### src/rtl/skip_pacer.sv
// skip_pacer: programmable tick divider plus tick-aligned select/mask commit for the skip ring (optional SKIP_PACER_SCLK_EN adds the oSCLK square wave)
module skip_pacer #(
    parameter int LEN = 16,
    parameter int DIVW = 32,
    parameter logic [LEN-1:0] defSEL = LEN'(1),
    parameter logic [LEN-1:0] defMASK = LEN'(16'b1100110011001100)
) (
    input  logic            iCLK,
    input  logic            iRST_N,
    input  logic            iRUN,
    input  logic [DIVW-1:0] iDIV,
    input  logic [LEN-1:0]  iSEL,
    input  logic [LEN-1:0]  iMASK,
    input  logic            iVALID,
    output logic            oREADY,
    output logic            oTICK,
    output logic            oE,
    output logic [LEN-1:0]  oSEL,
    output logic [LEN-1:0]  oMASK,
    output logic            oRST,
    output logic            oSCLK
);
    typedef enum logic [1:0] {IDLE, PEND, COMMIT} state_t;

    state_t state, state_nx;
    logic [DIVW-1:0] cnt, div_q;
    logic [LEN-1:0] shadow_sel, shadow_mask;
    logic wrap;

    assign wrap = iRUN && (cnt == div_q);
    assign oREADY = (state == IDLE);
    assign oRST = (state == COMMIT);

    // divider: count to the latched terminal, reload terminal only at wrap
    always_ff @(posedge iCLK or negedge iRST_N)
        if (!iRST_N) begin
            cnt <= '0;
            div_q <= '0;
            oTICK <= 1'b0;
            oE <= 1'b0;
        end else begin
            cnt <= wrap ? '0 : (iRUN ? cnt + DIVW'(1) : cnt);
            div_q <= wrap ? iDIV : div_q;
            oTICK <= wrap;
            oE <= iRUN;
        end

    // pattern FSM state register
    always_ff @(posedge iCLK or negedge iRST_N)
        if (!iRST_N)
            state <= IDLE;
        else
            state <= state_nx;

    // accept in IDLE, wait for a wrap in PEND, hold ring reset for one cycle in COMMIT
    always_comb begin
        state_nx = state;
        unique case (state)
            IDLE:    if (iVALID) state_nx = PEND;
            PEND:    if (wrap) state_nx = COMMIT;
            default: state_nx = IDLE;
        endcase
    end

    // shadow capture on handshake; committed pattern updated on the wrap that leaves PEND
    always_ff @(posedge iCLK or negedge iRST_N)
        if (!iRST_N) begin
            shadow_sel <= defSEL;
            shadow_mask <= defMASK;
            oSEL <= defSEL;
            oMASK <= defMASK;
        end else begin
            if (iVALID && state == IDLE) begin
                shadow_sel <= iSEL;
                shadow_mask <= iMASK;
            end
            if (state == PEND && wrap) begin
                oSEL <= (shadow_sel == '0) ? defSEL : shadow_sel;
                oMASK <= shadow_mask;
            end
        end

`ifdef SKIP_PACER_SCLK_EN
    // square-wave tick clock: toggle on every wrap
    always_ff @(posedge iCLK or negedge iRST_N)
        if (!iRST_N)
            oSCLK <= 1'b0;
        else if (wrap)
            oSCLK <= ~oSCLK;
`else
    assign oSCLK = 1'b0;
`endif
endmodule
### config.mk
export PLATFORM = asap7
export DESIGN_NAME = skip_pacer
export DESIGN_NICKNAME = d
export VERILOG_FILES = /design/src/rtl/skip_pacer.sv
export SDC_FILE = /design/constraint.sdc
export NUM_CORES = 1
export LEC_CHECK = 0
export BUFFER_PORTS_ARGS = -buffer_cell BUFx2_ASAP7_75t_R
export CORE_MARGIN = 1
export CORE_UTILIZATION = 51
export CORNER = BC
export DETAILED_ROUTE_END_ITERATION = 16
export PLACE_DENSITY = 0.74
export SETUP_SLACK_MARGIN = 30.0
export SKIP_CTS_REPAIR_TIMING = 1
export SYNTH_ARGS = -nofsm -noshare
export SYNTH_HDL_FRONTEND = slang
export SYNTH_SLANG_ARGS = --single-unit
### constraint.sdc
# times in ps, capacitances in fF
create_clock -name iCLK -period 290 [get_ports iCLK]
set_input_delay 58 -clock iCLK [delete_from_list [all_inputs] [get_ports iCLK]]
set_output_delay 58 -clock iCLK [all_outputs]
set_load 5 [all_outputs]
==> out/metrics.csv, run 1 <==
metric;value;unit
Pleak;67.4;nW
final hold violation count;0;
drt total wl;1860;um
max-slew violations;0;
Layout area overhead;22.5;%
vias per cell;6.77;
dpl hpwl;1350;um
Hold Crit Depth;2;
CTS max path bufs;2;
CTS tree;built;
overall power;1.69;mW
clock latency on the worst-skew pair;62;ps
Finish-stage setup viols;0;
top cell type's share of synthesized area;53.0;%
total global routing overflow;0;
core area;183;um^2
FF-to-FF path depth;7;
CP Class;flop to flop;
WL M4;183;um
Syn Area/Cell;0.161;um^2
Antenna Nets Post-Route;0;
crit path launch type;flop;
Worst-Margin Slew;156;ps
clock sinks;132;
achievable frequency;3870;MHz
CTS Buf Count;17;
Nets;900;
Ant. Diodes;0;
wire per inst;1.96;um
DIE WIDTH;15.6;um
H-tree lvl count;4;
RSZ-0062 raised after global routing;no;
max-cap violations;0;
worst clock skew;4.22;ps
Sum Neg Setup Slack;0;ps
gr usage total;9.34;%
Synth Warn #;1;
outcome;complete, no violations;
final period demand of the worst path;258;ps
vias;6394;
synthesized instance count;586;
CP max FO;31;
leading area contributor after synthesis;DFFASRHQNx1;
Hold Path Class;input pin to flop;
largest net degree at the start of global routing;80;
largest cells by area after synthesis;DFFASRHQNx1 53%, OA21x2 7.5%, XOR2x2 5.4%, AOI21x1 3.8%, OR3x1 3.5%;
register area;50.0;um^2
maximum vdd ir drop;5.32;mV
IO Count;105;
fillers;925;
DRC Markers;0;
count of cell types in the netlist;31;
Post-synth ARST share;100;%
Worst EP arrival;312;ps
Slew HR;51.3;%
vias in the first global route;5985;
PwrDens;14600;nW/um^2
register area share after synthesis;53.0;%
# port buffers;103;
Worst Setup End Kind;flop;
Yosys reg bits;132;
wire length on M2;690;um
area of the multi-input gates;38.6;um^2
top_reg_cell synth;DFFASRHQNx1;
placer congestion estimate;0.564;
DR WL M3;911;um
Layout Utilization;63.2;%
die footprint;244;um^2
Req. time, crit path;344;ps
final worst-path cycle share;89.0;%
Starting Density;51.6;%
Die Span Y;15.6;um
first-pass GRT wire length;2940;um
initial drt markers;206;
Cell Area, Synth;94.5;um^2
CTS Root Buffer Type;BUFx4;
# rows;50;
CTS clk-pin slew, worst paths;13;ps
Pre-Repair DR Iteration Count;3;
share of cells above drive strength 1;37.4;%
## state kept, by name, summed over array words and instances (netlist names)
signal       flops
cnt             32
div_q           32
oE               1
oMASK           16
oSEL            16
oTICK            1
shadow_mask     16
shadow_sel      16
state            2
## per-layer routing
| metal | part of all wire, % | track usage [%] | up-vias |
|---|---|---|---|
| M2 | 37 | 21.5 | 3594 |
| M3 | 49 | 18.1 | 399 |
| M7 | 0 | 0 | - |
| M6 | 0 | 0 | 0 |
| M5 | 3.8 | 3.33 | 0 |
| M1 | - | - | 2327 |
| M4 | 9.9 | 3.30 | 74 |
## cells in the final DEF, fill, tap and decap left out, drive strengths merged, types with 8 or more instances in the layout
cell type,n
AND2,28
OAI21,23
XNOR2,11
OA21,69
OR5,8
OR2,8
OR4,16
NOR2,35
TIEHI,132
INV,75
AOI21,31
AO22,9
AO21,31
BUF,147
OR3,38
XOR2,32
DFFASRHQN,132
## kinds of logic after synthesis
| logic type | count (synthesis) | share of synthesized area, % |
|---|---|---|
| flip-flops | 132 | 53.0 |
| AO/OA/AOI/OAI | 169 | 19.2 |
| other | 2 | 0.0926 |
| XOR/XNOR | 43 | 7.30 |
| AND/OR/NAND/NOR | 145 | 14.3 |
| buffers and inverters | 95 | 6.17 |
## final timing paths
kind | startpoint | to | slack (ps)
min in group asynchronous | iRST_N | shadow_mask[4]$_DFFE_PN0P_ | 8
hold reg to reg | shadow_mask[8]$_DFFE_PN0P_ | oMASK[8]$_DFFE_PN0P_ | 39
setup / recovery | cnt[10]$_DFFE_PN0P_ | oSEL[9]$_DFFE_PN0P_ | 32
setup reg to reg | cnt[10]$_DFFE_PN0P_ | oSEL[9]$_DFFE_PN0P_ | 32
hold / removal | iSEL[1] | shadow_sel[1]$_DFFE_PN0P_ | 7
max in group asynchronous | iRST_N | oSEL[10]$_DFFE_PN0P_ | 176
## cell type report
| type | count | share of cell area [%] |
|---|---|---|
| inverters | 61 | 2.39 |
| tie cells | 133 | 5.03 |
| clock inverters | 14 | 1.06 |
| clock buffers | 18 | 3.11 |
| flip-flops and latches | 132 | 43.2 |
| multi-input cells | 358 | 33.4 |
| well taps | 100 | 2.52 |
| repair buffers | 129 | 9.26 |
## critical path: stages (launching register included)
cell and delay (ps):
DFFASRHQNx1 53, XOR2x2 24, OR4x1 25, OR5x1 31, OR5x2 50, NOR2x2 15, BUFx10 25, AOI21x1 11
## power by group
part           switching (mW)  total (mW)  internal [mW]
Clock                   0.308       0.686          0.378
Combinational           0.121       0.295          0.175
Sequential             0.0746       0.712          0.638
Total                   0.504        1.69           1.19
## stage by stage
stage | instances | setup slack [ps] | area [um^2] | hold slack (ps)
2_1_floorplan | 717 | 41.0 | 100 | 32.2
3_3_place_gp | 901 | 27.4 | 110 | 40.1
3_5_place_dp | 901 | 24.2 | 110 | 40.3
4_1_cts | 933 | 20.6 | 114 | 0.0883
5_1_grt | 945 | 28.8 | 116 | 4.85
6_report | 945 | 31.9 | 116 | 7.35
## cells in the mapped netlist (5+ instances only)
cell         count
OAI21x1         23
BUFx2           21
AND2x2          26
DFFASRHQNx1    132
OA21x2          69
NOR2x1          34
XOR2x2          32
XNOR2x2         11
INVx1           60
AOI21x1         31
OR2x2            6
AND3x1           5
AO21x1          31
AO22x1           9
OR4x1           16
OR3x1           38
BUFx3            5
BUFx6f           8
OR5x1            8
Note: power is estimated with default switching activity, not from simulation.
==> run 2, diff against run 1 <==
==> constraint.sdc (replaced) <==
# times in ps, capacitances in fF
create_clock -name iCLK -period 250 [get_ports iCLK]
set_input_delay 50 -clock iCLK [delete_from_list [all_inputs] [get_ports iCLK]]
set_output_delay 50 -clock iCLK [all_outputs]
set_load 5 [all_outputs]
==> run 2 against run 1 <==
  * Worst setup slack worse by 29 ps
  * Critical endpoint is now div_q[13]$_DFFE_PN0P_
  * Routed wire length is 9.8% higher
  * Clock power is 26% higher
  * Utilization is 5.3 points higher
  * Flip-flop and latch count stayed put
  * Final area is 8.4% higher
==> out/metrics.csv, run 2 (synthesized netlist as in run 1, its figures left out) <==
metric;value;unit
die footprint;244;um^2
Finish-stage setup viols;0;
CP max FO;8;
worst reg2reg path endpoint;div_q[13]$_DFFE_PN0P_;
M4 GRT Util;2.72;%
CP Class;flop to flop;
total global routing overflow;0;
Sw Pwr;592;uW
busiest layer in global routing;M2;
FF-to-FF path depth;8;
achievable frequency;4050;MHz
Starting Density;51.6;%
CTS Root Buffer Type;BUFx4;
outcome;complete, no violations;
Clk pwr share;41.3;%
CTS Buf Count;17;
CTS max path bufs;2;
Sequential Power Share;38.9;%
fillers;838;
H-tree lvl count;4;
# rows;50;
RSZ-0062 raised after global routing;yes;
max-cap violations;0;
Req. time, crit path;306;ps
vias in the first global route;6201;
dpl hpwl;1410;um
Layout area overhead;32.8;%
Placed Area;112;um^2
CTS tree;built;
Die Span Y;15.6;um
most frequent cells in the layout;146 x BUFx2, 132 x DFFASRHQNx1, 132 x TIEHIx1;
max-slew violations;0;
DIE WIDTH;15.6;um
most common cell after layout, fill and taps aside;BUFx2;
Pre-Repair DR Iteration Count;3;
core area;183;um^2
final hold violation count;0;
largest net degree at the start of global routing;38;
Design Area, Final;125;um^2
Ant. Diodes;0;
first-pass GRT wire length;3050;um
biggest regs;cnt x32, div_q x32;
final period demand of the worst path;247;ps
r2r setup slk;3;ps
Nets;983;
Worst-Margin Slew;128;ps
worst clock skew;3.96;ps
CTS clk-pin slew, worst paths;11;ps
drt total wl;2040;um
initial drt markers;158;
final worst-path cycle share;98.8;%
Pleak;80.4;nW
switching share of power;28.3;%
vias;6860;
internal power;1.50;mW
gr usage total;9.71;%
clock latency on the worst-skew pair;63;ps
Worst EP arrival;303;ps
Hold Crit Start;iDIV[11];
# port buffers;103;
Antenna Nets Post-Route;0;
combinational power share;19.8;%
share of cells above drive strength 1;43.4;%
Slew HR;60.1;%
clock sinks;132;
critical path startpoint;cnt[10]$_DFFE_PN0P_;
DRC Markers;0;
maximum vdd ir drop;6.17;mV
Critical Path Sink;div_q[13]$_DFFE_PN0P_;
grt M3 use;19.4;%
grt M2 use;22.4;%
PwrDens;16700;nW/um^2
vias per cell;6.67;
crit path launch type;flop;
Crit Reg-Reg Startpoint;cnt[10]$_DFFE_PN0P_;
Hold Path Class;input pin to flop;
Worst Setup End Kind;flop;
IO Count;105;
Layout Utilization;68.5;%
placer congestion estimate;0.575;
hold slack;3.52;ps
wire per inst;1.98;um
run 2: cell types whose count changed in the layout (fill, tap and decap cells not counted), moves of 3 or more:
cell | previous run | this run
BUFx12f | 1 | 7
BUFx6f | 3 | 17
INVx5 | 7 | 4
AND2x4 | 2 | 18
BUFx3 | 19 | 41
BUFx2 | 103 | 146
INVx3 | 7 | 3
AND2x2 | 26 | 10
run 2: critical path: stages, from the launching register on:
cell and delay (ps):
DFFASRHQNx1 48, XOR2x2 22, OR4x1 26, OR5x1 32, OR3x2 32, OR2x6 29, BUFx6f 17, BUFx12f 12
OA21x2 17
run 2: power by group through the flow:
stage               combinational [mW]  clock (mW)  sequential (mW)
floorplan                        0.260           0            0.827
global placement                 0.359           0            0.828
detailed placement               0.363           0            0.829
CTS                              0.365       0.867            0.816
global route                     0.428       0.894            0.819
finish                           0.414       0.865            0.815
run 2: metrics by stage:
step / setup WS [ps] / power (mW) / cells / setup TNS, ps
2_1_floorplan: 10.8 / 1.09 / 717 / 0
3_3_place_gp: 9.74 / 1.19 / 930 / 0
3_5_place_dp: 6.90 / 1.19 / 930 / 0
4_1_cts: 2.40 / 2.05 / 962 / 0
5_1_grt: -2.77 / 2.14 / 1028 / -14.8
6_report: 3.05 / 2.09 / 1028 / 0
run 2: metal layers:
layer / share of wire, % / vias to the layer above / wire, um
M7: 0 / - / 0
M6: 0 / 0 / 0
M5: 3.3 / 0 / 67
M4: 9.8 / 76 / 199
M3: 52 / 474 / 1050
M2: 35 / 3817 / 718
M1: - / 2493 / -
run 2: cell type report:
| class | count | area [um^2] | area share (%) |
|---|---|---|---|
| flip-flops and latches | 132 | 50.0 | 39.9 |
| multi-input cells | 358 | 39.8 | 31.7 |
| repair buffers | 212 | 18.8 | 15.0 |
| tie cells | 133 | 5.82 | 4.64 |
| clock buffers | 23 | 4.49 | 3.58 |
| well taps | 100 | 2.92 | 2.32 |
| inverters | 61 | 2.77 | 2.21 |
| clock inverters | 9 | 0.802 | 0.639 |
run 2: how the worst min path moves through the flow:
stage | cells after the start | end | slack, ps
after CTS | 2 | shadow_sel[6]$_DFFE_PN0P_ | -2
after global placement | 1 | oMASK[0]$_DFFE_PN0P_ | 40
after floorplan | 0 | oMASK[10]$_DFFE_PN1P_ | 24
after detailed placement | 1 | oMASK[11]$_DFFE_PN1P_ | 41
final | 2 | div_q[11]$_DFFE_PN0P_ | 4
after global routing | 2 | div_q[11]$_DFFE_PN0P_ | 0.3
==> run 3, diff against run 2 <==
--- a/config.mk
+++ b/config.mk
@@ -7,10 +7,9 @@
 export LEC_CHECK = 0
 export BUFFER_PORTS_ARGS = -buffer_cell BUFx2_ASAP7_75t_R
 export CORE_MARGIN = 1
-export CORE_UTILIZATION = 51
+export CORE_UTILIZATION = 25
 export CORNER = BC
 export DETAILED_ROUTE_END_ITERATION = 16
-export PLACE_DENSITY = 0.74
 export SETUP_SLACK_MARGIN = 30.0
 export SKIP_CTS_REPAIR_TIMING = 1
 export SYNTH_ARGS = -nofsm -noshare
==> run 3 against run 2 <==
  * The run now ends with setup timing unresolved
  * Largest power group unchanged
  * Sequential share of layout area down 0.74 points
  * Worst hold slack gained 1.4 ps
  * Global-route usage shrank 3.9 points
  * Critical path type unchanged
==> out/metrics.csv, run 3 (synthesized netlist as in run 1, its figures left out) <==
metric;value;unit
Layout Utilization;34.4;%
placer congestion estimate;0.552;
fillers;1736;
# port buffers;103;
dpl hpwl;1570;um
# rows;71;
initial drt markers;133;
drt total wl;2230;um
max-slew violations;0;
Finish-stage setup viols;10;
first-pass GRT wire length;3250;um
DIE WIDTH;21.4;um
Sequential Power Share;38.9;%
Worst-Margin Slew;116;ps
PwrDens;16400;nW/um^2
maximum vdd ir drop;4.40;mV
vias per cell;6.25;
most common cell after layout, fill and taps aside;BUFx2;
switching share of power;27.6;%
max-cap violations;0;
CTS tree;built;
Starting Density;25.4;%
Sw Pwr;578;uW
worst clock skew;5.54;ps
final hold violation count;0;
Pre-Repair DR Iteration Count;5;
CTS Buf Count;17;
CP max FO;13;
crit path launch type;flop;
Antenna Nets Post-Route;0;
final worst-path cycle share;101;%
Nets;1003;
CTS max path bufs;2;
Pleak;81.4;nW
biggest regs;cnt x32, div_q x32;
DRC Markers;0;
Ant. Diodes;0;
Hold Crit Depth;2;
CTS Root Buffer Type;BUFx4;
outcome;complete, but fails checks;
RSZ-0062 raised after global routing;yes;
vias;6791;
clock sinks;132;
core area;372;um^2
overall power;2.10;mW
Worst Setup End Kind;flop;
largest net degree at the start of global routing;68;
share of cells above drive strength 1;44.3;%
pre-CTS setup slack;3.60;ps
combinational power share;20.2;%
vias in the first global route;5928;
Worst Setup Slack, final;-2.01;ps
Die Span Y;21.4;um
final period demand of the worst path;252;ps
gr usage total;5.77;%
total global routing overflow;0;
Layout area overhead;35.3;%
clock latency on the worst-skew pair;64;ps
violated checks;setup timing;
Req. time, crit path;305;ps
CP Class;flop to flop;
achievable frequency;3970;MHz
IO Count;105;
Slew HR;63.8;%
H-tree lvl count;4;
FF-to-FF path depth;8;
wire per inst;2.05;um
Hold Path Class;input pin to flop;
Clk pwr share;40.9;%
internal power;1.52;mW
CTS clk-pin slew, worst paths;12;ps
Worst EP arrival;307;ps
most frequent cells in the layout;155 x BUFx2, 132 x DFFASRHQNx1, 132 x TIEHIx1;
die footprint;460;um^2
run 3: cell types whose count changed in the layout (fill, tap and decap cells not counted), moves of 3 or more:
| cell | before | now |
|---|---|---|
| AND2x2 | 10 | 23 |
| AND2x4 | 18 | 5 |
| BUFx12f | 7 | 10 |
| BUFx2 | 146 | 155 |
| BUFx3 | 41 | 46 |
| BUFx4f | 1 | 4 |
| INVx5 | 4 | 1 |
run 3: routing by layer:
metal | global-route usage [%] | routed length, um | vias up
M1 | - | - | 2529
M2 | 13.1 | 893 | 3819
M3 | 11.0 | 1090 | 351
M4 | 2.03 | 153 | 92
M5 | 2.32 | 89 | 0
M6 | 0 | 0 | 0
M7 | 0 | 0 | -
run 3: final timing paths:
kind / start / endpoint / slack [ps]
setup / recovery: div_q[10]$_DFFE_PN0P_ / oSEL[1]$_DFFE_PN0P_ / -2
hold / removal: iRUN / oE$_DFF_PN0_ / 5
setup reg to reg: div_q[10]$_DFFE_PN0P_ / oSEL[1]$_DFFE_PN0P_ / -2
hold reg to reg: shadow_mask[0]$_DFFE_PN0P_ / oMASK[0]$_DFFE_PN0P_ / 37
max in group asynchronous: iRST_N / shadow_mask[3]$_DFFE_PN1P_ / 157
min in group asynchronous: iRST_N / oSEL[10]$_DFFE_PN0P_ / 13
run 3: final cells by class:
type / instances / area (um^2) / area share, %
Clock buffer: 23 / 4.59 / 3.59
Clock inverter: 6 / 0.510 / 0.399
Inverter: 61 / 2.77 / 2.17
Multi-Input combinational cell: 357 / 38.9 / 30.4
Sequential cell: 132 / 50.0 / 39.2
Tap cell: 142 / 4.14 / 3.24
Tie cell: 133 / 5.82 / 4.55
Timing Repair Buffer: 233 / 21.0 / 16.5
run 3: critical path: stages (launching register included):
cell and delay (ps):
DFFASRHQNx1 44, XOR2x2 23, OR4x1 26, OR5x1 31
OR5x2 48, BUFx6f 18, NOR2x2 15, BUFx6f 22
AOI21x1 9
run 3: power by group through the flow:
stage,Sequential (mW),Combinational (mW),Clock [mW]
after floorplan,0.827,0.260,0
after global placement,0.833,0.348,0
after detailed placement,0.834,0.348,0
after CTS,0.820,0.350,0.870
after global routing,0.819,0.442,0.899
final,0.816,0.424,0.857
run 3: through the flow:
step | hold slack [ps] | TNS, ps | instance area (um^2) | cells
after detailed placement | 40.5 | 0 | 113 | 964
final | 4.91 | -6.72 | 128 | 1087
after global placement | 40.1 | 0 | 113 | 964
after floorplan | 24.2 | 0 | 101 | 717
after global routing | 1.51 | -120 | 128 | 1087
after CTS | -12.7 | -0.0427 | 118 | 993
